## src/rtl/fetch_pkg.sv

```systemverilog
// Shared types and constants for the instruction fetch stage.
package fetch_pkg;

    localparam int INSTR_W  = 32;
    localparam int OPCODE_W = 6;

    localparam logic [31:0] DEFAULT_RESET_PC = 32'h0000_0000;

    typedef enum logic [1:0] {
        ST_IDLE,
        ST_REQ,
        ST_WAIT,
        ST_FULL
    } fetch_state_e;

endpackage

```

## src/rtl/fetch_out_buf.sv

```systemverilog
// One-entry valid/ready buffer holding the fetched word and its pc+4 for the decoder.
module fetch_out_buf
    import fetch_pkg::*;
(
    input  logic                clk_i,
    input  logic                rst_i,
    input  logic                load,
    input  logic                flush,
    input  logic                ready,
    input  logic [INSTR_W-1:0]  instr_in,
    input  logic [31:0]         pc_plus4_in,
    output logic                valid,
    output logic [INSTR_W-1:0]  instr,
    output logic [OPCODE_W-1:0] opcode,
    output logic [31:0]         pc_plus4
);

    // NOTE: payload registers are reset too, so the decoder never sees X before the first fetch.
    always_ff @(posedge clk_i or negedge rst_i) begin
        if (!rst_i) begin
            valid    <= 1'b0;
            instr    <= '0;
            pc_plus4 <= '0;
        end else if (flush) begin
            valid <= 1'b0;
        end else if (load) begin
            valid    <= 1'b1;
            instr    <= instr_in;
            pc_plus4 <= pc_plus4_in;
        end else if (ready && valid) begin
            valid <= 1'b0;
        end
    end

    assign opcode = instr[INSTR_W-1 -: OPCODE_W];

endmodule

```

## src/rtl/instr_fetch_unit.sv

```systemverilog
// Fetch stage: PC register and request/response FSM feeding a one-entry output buffer.
module instr_fetch_unit
    import fetch_pkg::*;
#(
    parameter logic [31:0] RESET_PC = DEFAULT_RESET_PC
) (
    input  logic                clk_i,
    input  logic                rst_i,
    output logic                imem_req_o,
    output logic [31:0]         imem_addr_o,
    input  logic                imem_gnt_i,
    input  logic                imem_rvalid_i,
    input  logic [INSTR_W-1:0]  imem_rdata_i,
    output logic                instr_valid_o,
    output logic [INSTR_W-1:0]  instr_o,
    output logic [OPCODE_W-1:0] instr_op_o,
    output logic [31:0]         pc_plus4_o,
    input  logic                instr_ready_i,
    input  logic                redirect_i,
    input  logic [31:0]         redirect_pc_i
);

    fetch_state_e state;
    logic [31:0]  pc;
    logic         drop;
    logic [31:0]  pc_inc;
    logic [31:0]  target_pc;
    logic         buf_load;
    logic         buf_flush;
    logic         unused_redirect_lsbs;

    assign target_pc            = {redirect_pc_i[31:2], 2'b00};
    assign unused_redirect_lsbs = ^redirect_pc_i[1:0];
    assign pc_inc               = pc + 32'd4;

    assign imem_req_o  = (state == ST_REQ);
    assign imem_addr_o = pc;

    // A response only reaches the decoder if no redirect made it stale.
    assign buf_load  = (state == ST_WAIT) && imem_rvalid_i && !drop && !redirect_i;
    assign buf_flush = (state == ST_FULL) && redirect_i;

    // NOTE: sequential state uses <= so every register samples pre-edge values.
    always_ff @(posedge clk_i or negedge rst_i) begin
        if (!rst_i) begin
            state <= ST_IDLE;
            pc    <= RESET_PC;
            drop  <= 1'b0;
        end else begin
            case (state)
                ST_IDLE: begin
                    if (redirect_i) pc <= target_pc;
                    state <= ST_REQ;
                end
                ST_REQ: begin
                    if (redirect_i) begin
                        pc <= target_pc;
                        // A grant in this cycle was for the old address.
                        if (imem_gnt_i) begin
                            state <= ST_WAIT;
                            drop  <= 1'b1;
                        end
                    end else if (imem_gnt_i) begin
                        state <= ST_WAIT;
                    end
                end
                ST_WAIT: begin
                    if (redirect_i) begin
                        pc <= target_pc;
                        if (imem_rvalid_i) begin
                            drop  <= 1'b0;
                            state <= ST_REQ;
                        end else begin
                            drop <= 1'b1;
                        end
                    end else if (imem_rvalid_i) begin
                        if (drop) begin
                            drop  <= 1'b0;
                            state <= ST_REQ;
                        end else begin
                            pc    <= pc_inc;
                            state <= ST_FULL;
                        end
                    end
                end
                ST_FULL: begin
                    if (redirect_i) begin
                        pc    <= target_pc;
                        state <= ST_REQ;
                    end else if (instr_ready_i) begin
                        state <= ST_REQ;
                    end
                end
                default: state <= ST_IDLE;
            endcase
        end
    end

    fetch_out_buf u_out_buf (
        .clk_i       (clk_i),
        .rst_i       (rst_i),
        .load        (buf_load),
        .flush       (buf_flush),
        .ready       (instr_ready_i),
        .instr_in    (imem_rdata_i),
        .pc_plus4_in (pc_inc),
        .valid       (instr_valid_o),
        .instr       (instr_o),
        .opcode      (instr_op_o),
        .pc_plus4    (pc_plus4_o)
    );

endmodule

```

## config.mk

```make
export PLATFORM = ihp-sg13g2
export DESIGN_NAME = instr_fetch_unit
export DESIGN_NICKNAME = d
export VERILOG_FILES = /design/src/rtl/fetch_pkg.sv /design/src/rtl/fetch_out_buf.sv /design/src/rtl/instr_fetch_unit.sv
export SDC_FILE = /design/constraint.sdc
export NUM_CORES = 1
export LEC_CHECK = 0
export ABC_AREA = 1
export BUFFER_PORTS_ARGS = -buffer_cell sg13g2_buf_2
export CAP_MARGIN = 20
export CORE_UTILIZATION = 46
export DETAILED_ROUTE_END_ITERATION = 8
export HOLD_SLACK_MARGIN = 0.06
export PLACE_DENSITY_LB_ADDON = 0.15
export SLEW_MARGIN = 20
export SYNTH_ARGS = -nofsm -noshare
export SYNTH_HDL_FRONTEND = slang
export SYNTH_SLANG_ARGS = --single-unit
```

## constraint.sdc

```tcl
create_clock -name clk_i -period 2.2 [get_ports clk_i]
set_clock_uncertainty 0.05 [all_clocks]
set_input_delay 0.22 -clock clk_i [delete_from_list [all_inputs] [get_ports clk_i]]
set_output_delay 0.22 -clock clk_i [all_outputs]
set_load 0.005 [all_outputs]
```

==> flow_summary_export.csv, run 1 <==
group,metric,value,unit
global_routing,grt_use_total,8.937,%
global_routing,grt_antenna_before_repair,0,
global_routing,grt_overflow,0,
critical_path,r2r_cells,16,
sta,worst_pin_slew,0.2429,ns
synth,ys_types,30,
power_and_ir_drop,vdd_drop_max,0.006150,V
clock_tree,cts_tree,"done",
critical_path,arrival,2.42,ns
sta,finalSetupViolCount,5,
placement,gp_congestion,0.5219,
routing,wl_metal2,10500,µm
clock_tree,clkSinkCount,96,
clock_tree,numCtsBuffers,17,
sta,fin_crit,2.242,ns
sta,drv_fanout,1,
critical_path,ff2ff_setup_slack,-0.04,ns
clock_tree,cts.htree.levels,4,
routing,wl_metal3,8347,µm
outcome,violations,"fanout limit, setup timing",
placement,place.port_buffers,167,
sta,setup_tns,-0.1158,ns
critical_path,crit_required,2.38,ns
floorplan,io_pins,174,
routing,via_per_inst,5.419,
critical_path,path_cells,"nand2_2 -> nor3_2 -> nand4_1 -> nor3_2 -> nand4_1 -> nor3_2 -> nand4_1 -> nor3_2 -> nand4_1 -> nor3_2 -> buf_2 -> nand2_2 -> nand2_2 -> nand3_1 -> nand2_1 -> nand2_1",
routing,ant_nets,0,
clock_tree,root_buffer,"buf_4",
placement,post-place-ws,0.03570,ns
critical_path,r2r_end,"imem_addr_o[31]",
sta,slew_headroom,90.31,%
power_and_ir_drop,cellLeakagePower,449.7,nW
synth,synth_seq_cells,96,
layout,antenna_cells,0,
critical_path,end_kind,"flip-flop",
layout,syn2layout_area_growth,36.74,%
sta,fmax,446.1,MHz
routing,wl_per_cell,25.98,µm
routing,drc,0,
critical_path,cp_slowest_stage_delay,0.21,ns
floorplan,start_util,48.09,%
global_routing,grt_pass1_vias,4203,
critical_path,critPathBufInv,1,
routing,wl_metal4,305,µm
routing,wirelength,19150,µm
power_and_ir_drop,p_per_area,562.4,nW/µm²
floorplan,die_x,168.7,µm
critical_path,cp_top_family,"simple AND/OR/NAND/NOR gates",
clock_tree,clkTransAtPathRegs,0.04,ns
clock_tree,cts_max_path_buffers,2,
clock_tree,clkLatencyLatePin,0.34,ns
synth,yosysWarnings,1,
outcome,status,"finished with violations",
floorplan,fp.coreArea,17090,µm²
worst_hold_path,hold_depth,5,
sta,hold_slack,0.08369,ns
sta,fin_crit_sh,101.9,%
sta,rsz0062_at_grt,"yes",
synth,syn_area,8217,µm²
synth,ys_seq_area_share,57.23,%
floorplan,die-height,168.7,µm
global_routing,grt_pass1_wl,28940,µm
layout,post-route-util,65.76,%
layout,drive_gt1_share,29.72,%
worst_hold_path,hp-class,"in -> reg",
synth,syn_inst,456,
global_routing,grt_max_degree,17,
routing,num_vias,3994,
job,max_cap_viol_count,0,
floorplan,die_area,28440,µm²
placement,dp_hpwl,14240,µm
critical_path,cp_slowest_cell,"dfrbpq_2",
critical_path,worstSetupPathType,"reg -> reg",
critical_path,r2r_start,"imem_addr_o[2]",
routing,dr.pass1.iters,4,
worst_hold_path,min-delay-start,"redirect_pc_i[31]",
critical_path,cpMostUsedCell,"nor3_2",
routing,initialDrtViolationCount,193,
worst_hold_path,min_to,"imem_addr_o[31]",
sta,slew_viol_final,0,
floorplan,nWellTaps,0,
critical_path,crit_fanout,5,
layout,final_nets,795,
synth,avgSynthCellArea,18.02,µm²
sta,fin_ws,-0.04151,ns
critical_path,cp-start-kind,"flip-flop",
sta,hold_viol,0,
floorplan,rows,34,
[metal layers]
| metal | global-route usage [%] | share of wire [%] |
|---|---|---|
| Metal5 | 0 | 0 |
| Metal4 | 0.1120 | 1.6 |
| Metal3 | 13.67 | 44 |
| Metal2 | 23.03 | 55 |
[worst max-delay path by stage]
stage	start	endpoint	cells after the start
final	imem_addr_o[2]	imem_addr_o[31]	16
after detailed placement	imem_addr_o[2]	imem_addr_o[29]	14
after CTS	imem_addr_o[2]	imem_addr_o[29]	14
after global placement	imem_addr_o[2]	imem_addr_o[31]	15
after floorplan	imem_addr_o[2]	imem_addr_o[29]	15
after global routing	imem_addr_o[2]	imem_addr_o[31]	16
[repair_timing]
item,in CTS,in global routing
setup buffers,0,16
hold buffers,42,0
setup endpoints to repair,0,15
resized for setup,0,17
endpoints found under the hold margin,42,0
[report_power, final]
part	switching (mW)	internal [mW]
combinational	0.766	0.869
sequential	0.286	3.33
clock	0.444	0.620
total	1.50	4.82
[layout by cell type (no fill, tap or decap), types with 6 or more instances in the layout]
cell type,n
o21ai_1,42
nand3_1,6
a21oi_1,44
mux2_1,37
nor3_2,6
buf_8,16
xnor2_1,18
a22oi_1,6
dlygate4sd3_1,42
nand2_2,6
buf_1,81
nor2b_1,6
buf_2,172
a21o_1,18
inv_1,50
nand2_1,20
dfrbpq_1,92
nor2_1,36
inv_2,6
[area by class of cell]
class	instances	area, µm²
clock buffers	31	493.5
fillers	831	5851
inverters	57	326.6
multi-input cells	268	2945
flip-flops and latches	96	4710
tie cells	4	29.03
repair buffers	281	2732
[stage by stage]
stage | instances | cell area [µm²] | power, mW
final | 737 | 11240 | 6.319
after floorplan | 459 | 8246 | 4.332
after global placement | 650 | 9901 | 5.147
after CTS | 723 | 11080 | 6.319
after global routing | 737 | 11240 | 6.648
after detailed placement | 650 | 9901 | 5.195
[cell usage after synthesis (all sizes together)]
cell type | number | area [µm²]
dlygate4sd1 | 1 | 14.52
nand3 | 6 | 54.43
nor2b | 6 | 54.43
nand4 | 4 | 43.55
nand2 | 26 | 206.8
xnor2 | 18 | 261.3
and2 | 3 | 27.22
o21ai | 42 | 381.0
a21o | 18 | 228.6
a221oi | 1 | 14.52
dfrbpq | 96 | 4703
tielo | 1 | 7.258
nor4 | 1 | 10.89
nand2b | 5 | 50.80
inv | 57 | 312.1
nor3 | 7 | 99.79
a21oi | 47 | 426.4
nand3b | 1 | 12.70
nor2 | 39 | 286.7
a22oi | 6 | 65.09
buf | 33 | 270.3
xor2 | 1 | 14.52
mux2 | 37 | 671.3
[registers in the layout, summed over array words and instances, names as in the netlist]
register	count
drop	1
imem_addr_o	30
state	2
u_out_buf.instr	32
u_out_buf.pc_plus4	30
u_out_buf.valid	1
[worst register-to-register path, stage by stage, from the launching register on]
cell	delay, ns
dfrbpq_2	0.21
nand2_2	0.07
nor3_2	0.08
nand4_1	0.17
nor3_2	0.14
nand4_1	0.19
nor3_2	0.14
nand4_1	0.18
nor3_2	0.16
nand4_1	0.21
nor3_2	0.14
buf_2	0.12
nand2_2	0.07
nand2_2	0.04
nand3_1	0.08
nand2_1	0.04
nand2_1	0.04
[kinds of logic (layout without fill, tap and decap cells)]
logic type                after synthesis  count (layout)  synth area share [%]
buffers and inverters                  91             369                 7.264
muxes                                  37              37                 8.170
and+or+nand+nor                        98              98                 10.31
DFF                                    96              96                 57.23
AOI/OAI and AO/OA                     114             114                 13.58
xor gates and xnor gates               19              19                 3.356
other                                   1               4               0.08832
(Power assumes the default switching activity.)
==> inputs of run 2 (changes only) <==
- CORE_UTILIZATION: 46 -> 44
- CTS_BUF_LIST: not set -> sg13g2_buf_8
==> run 2 against run 1 <==
  * The flow finishes with violations (fanout limit)
  * Worst setup slack improved by 0.070 ns
  * Routed wire length decreased by 5.0%
  * Sequential share of layout area up 2.9 points
  * First-iteration DRC count fell by 17%
  * Cell count shrank 6.0%
  * Design area fell by 6.6%
  * Total power fell by 1.7%
  * Register-to-register slack better by 0.07 ns
  * Combinational power shrank 4%
  * Largest power group unchanged
  * Hold slack better by 0.045 ns
  * Sequential power hardly changed
  * Fmax increased by 3.2%
==> flow_summary_export.csv, run 2 (same netlist as run 1, synthesis figures left out) <==
group,metric,value,unit
layout,syn2layout_area_growth,27.71,%
worst_hold_path,min-delay-start,"imem_rdata_i[23]",
sta,worst_pin_slew,0.2989,ns
outcome,violations,"fanout limit",
floorplan,die_x,171.7,µm
sta,rsz0062_at_grt,"yes",
clock_tree,cts_tree,"done",
clock_tree,cts_hold_buf,0,
critical_path,worstSetupPathType,"reg -> reg",
floorplan,die_area,29470,µm²
critical_path,r2r_start,"imem_addr_o[3]",
global_routing,grt_pass1_wl,27270,µm
sta,finalSetupViolCount,0,
floorplan,start_util,45.56,%
routing,ant_nets,0,
layout,largest_reg_flops,32,
worst_hold_path,hp-class,"in -> reg",
clock_tree,cts_max_path_buffers,2,
floorplan,io_pins,174,
clock_tree,cts.htree.levels,4,
clock_tree,clkSinkCount,96,
sta,slew_viol_final,0,
sta,hold_slack,0.1291,ns
layout,largest_register,"u_out_buf.instr",
layout,mostFrequentLayoutCells,"buf_2 (172), dfrbpq_1 (93), inv_1 (69)",
sta,drv_fanout,1,
critical_path,end_kind,"flip-flop",
critical_path,crit_fanout,4,
layout,antenna_cells,0,
routing,drc,0,
floorplan,nWellTaps,0,
layout,post-route-util,58.19,%
job,max_cap_viol_count,0,
layout,layout_commonest_cell,"buf_2",
global_routing,grt_max_degree,17,
layout,final_nets,750,
outcome,status,"finished with violations",
clock_tree,numCtsBuffers,17,
layout,layout.cells.non_filler,693,
critical_path,crit_required,2.27,ns
routing,num_vias,3814,
floorplan,fp.coreArea,18040,µm²
placement,dp_hpwl,14490,µm
placement,place.port_buffers,167,
sta,hold_viol,0,
critical_path,cp-start-kind,"flip-flop",
layout,drive_gt1_share,30.59,%
floorplan,die-height,171.7,µm
routing,via_per_inst,5.504,
power_and_ir_drop,vdd_drop_max,0.01269,V
critical_path,critPathLaunch,"imem_addr_o[3]",
routing,initialDrtViolationCount,161,
routing,wirelength,18190,µm
clock_tree,clkTransAtPathRegs,0.03,ns
critical_path,arrival,2.24,ns
routing,dr.pass1.iters,4,
global_routing,grt_antenna_before_repair,0,
placement,gp_congestion,0.5287,
sta,fin_crit_sh,98.69,%
routing,wl_per_cell,26.25,µm
placement,dp_cells,649,
clock_tree,clkLatencyLatePin,0.23,ns
global_routing,grt_overflow,0,
power_and_ir_drop,cellLeakagePower,535.7,nW
global_routing,grt_pass1_vias,4083,
global_routing,grt_use_total,8.206,%
sta,slew_headroom,88.08,%
sta,fmax,460.6,MHz
power_and_ir_drop,p_per_area,592.2,nW/µm²
clock_tree,root_buffer,"buf_8",
floorplan,rows,35,
sta,fin_crit,2.171,ns
run 2: cell count changes in the layout (fill, tap and decap cells not counted), moves of 2 or more:
| cell | previous run | this run |
|---|---|---|
| buf_1 | 81 | 64 |
| inv_1 | 50 | 69 |
| a21oi_1 | 44 | 46 |
| a21oi_2 | 3 | 1 |
| inv_2 | 6 | 3 |
| dlygate4sd3_1 | 42 | 0 |
run 2: final cells by class:
class	instances	area (µm²)
Clock buffer	17	401.0
Clock inverter	15	81.65
Fill cell	982	7541
Inverter	57	315.7
Multi-Input combinational cell	268	2934
Sequential cell	96	4708
Tie cell	4	29.03
Timing Repair Buffer	236	2025
run 2: path summary, 6_finish.rpt:
path / endpoint / cells past startpoint / slack, ns
worst min register to register: u_out_buf.pc_plus4[18] / 2 / 0.25
worst max-delay path: imem_addr_o[31] / 16 / 0.03
min in group asynchronous: u_out_buf.pc_plus4[23] / 1 / 0.18
max in group asynchronous: u_out_buf.instr[8] / 4 / 1.30
worst max register to register: imem_addr_o[31] / 16 / 0.03
worst min-delay path: u_out_buf.instr[23] / 2 / 0.13
run 2: critical path: stages (launching register included):
cell and delay [ns]:
dfrbpq_2 0.20, nand2_2 0.08, nor3_2 0.13, nand4_1 0.16
nor3_2 0.13, nand4_1 0.18, nor3_2 0.12, nand4_1 0.19
nor3_2 0.15, nand4_1 0.19, nor3_2 0.12, buf_2 0.11
nand2_2 0.06, nand2_2 0.04, nand3_1 0.07, nand2_1 0.05
nand2_1 0.04
run 2: layer usage:
metal   share of wire, %  vias to the layer above  wire (µm)  GRT usage (%)
Metal1                 -                     2033          -              -
Metal2                50                     1728       9123          19.04
Metal3                49                       53       8826          14.14
Metal4               1.3                        0        242         0.1077
Metal5                 0                        -          0              0
run 2: report_power, final:
| group | internal (mW) | switching (mW) |
|---|---|---|
| Combinational | 0.825 | 0.732 |
| Sequential | 3.34 | 0.274 |
| Clock | 0.584 | 0.464 |
| Total | 4.74 | 1.47 |
run 2: stage by stage:
step | instance area [µm²] | worst slack, ns | total power [mW] | setup TNS (ns)
final | 10490 | 0.02876 | 6.215 | 0
after global routing | 10490 | -0.1793 | 6.554 | -1.330
after CTS | 10400 | 0.0005507 | 6.262 | 0
after detailed placement | 9898 | -0.01228 | 5.195 | -0.01369
after global placement | 9898 | 0.05045 | 5.153 | 0
after floorplan | 8246 | -0.03023 | 4.332 | -0.07604
run 2: timing repair:
action / CTS / global route
hold endpoints to repair: 0 / 0
pin swaps: 1 / 8
setup buffers: 2 / 11
gates resized for setup: 0 / 7
setup endpoints to repair: 2 / 19
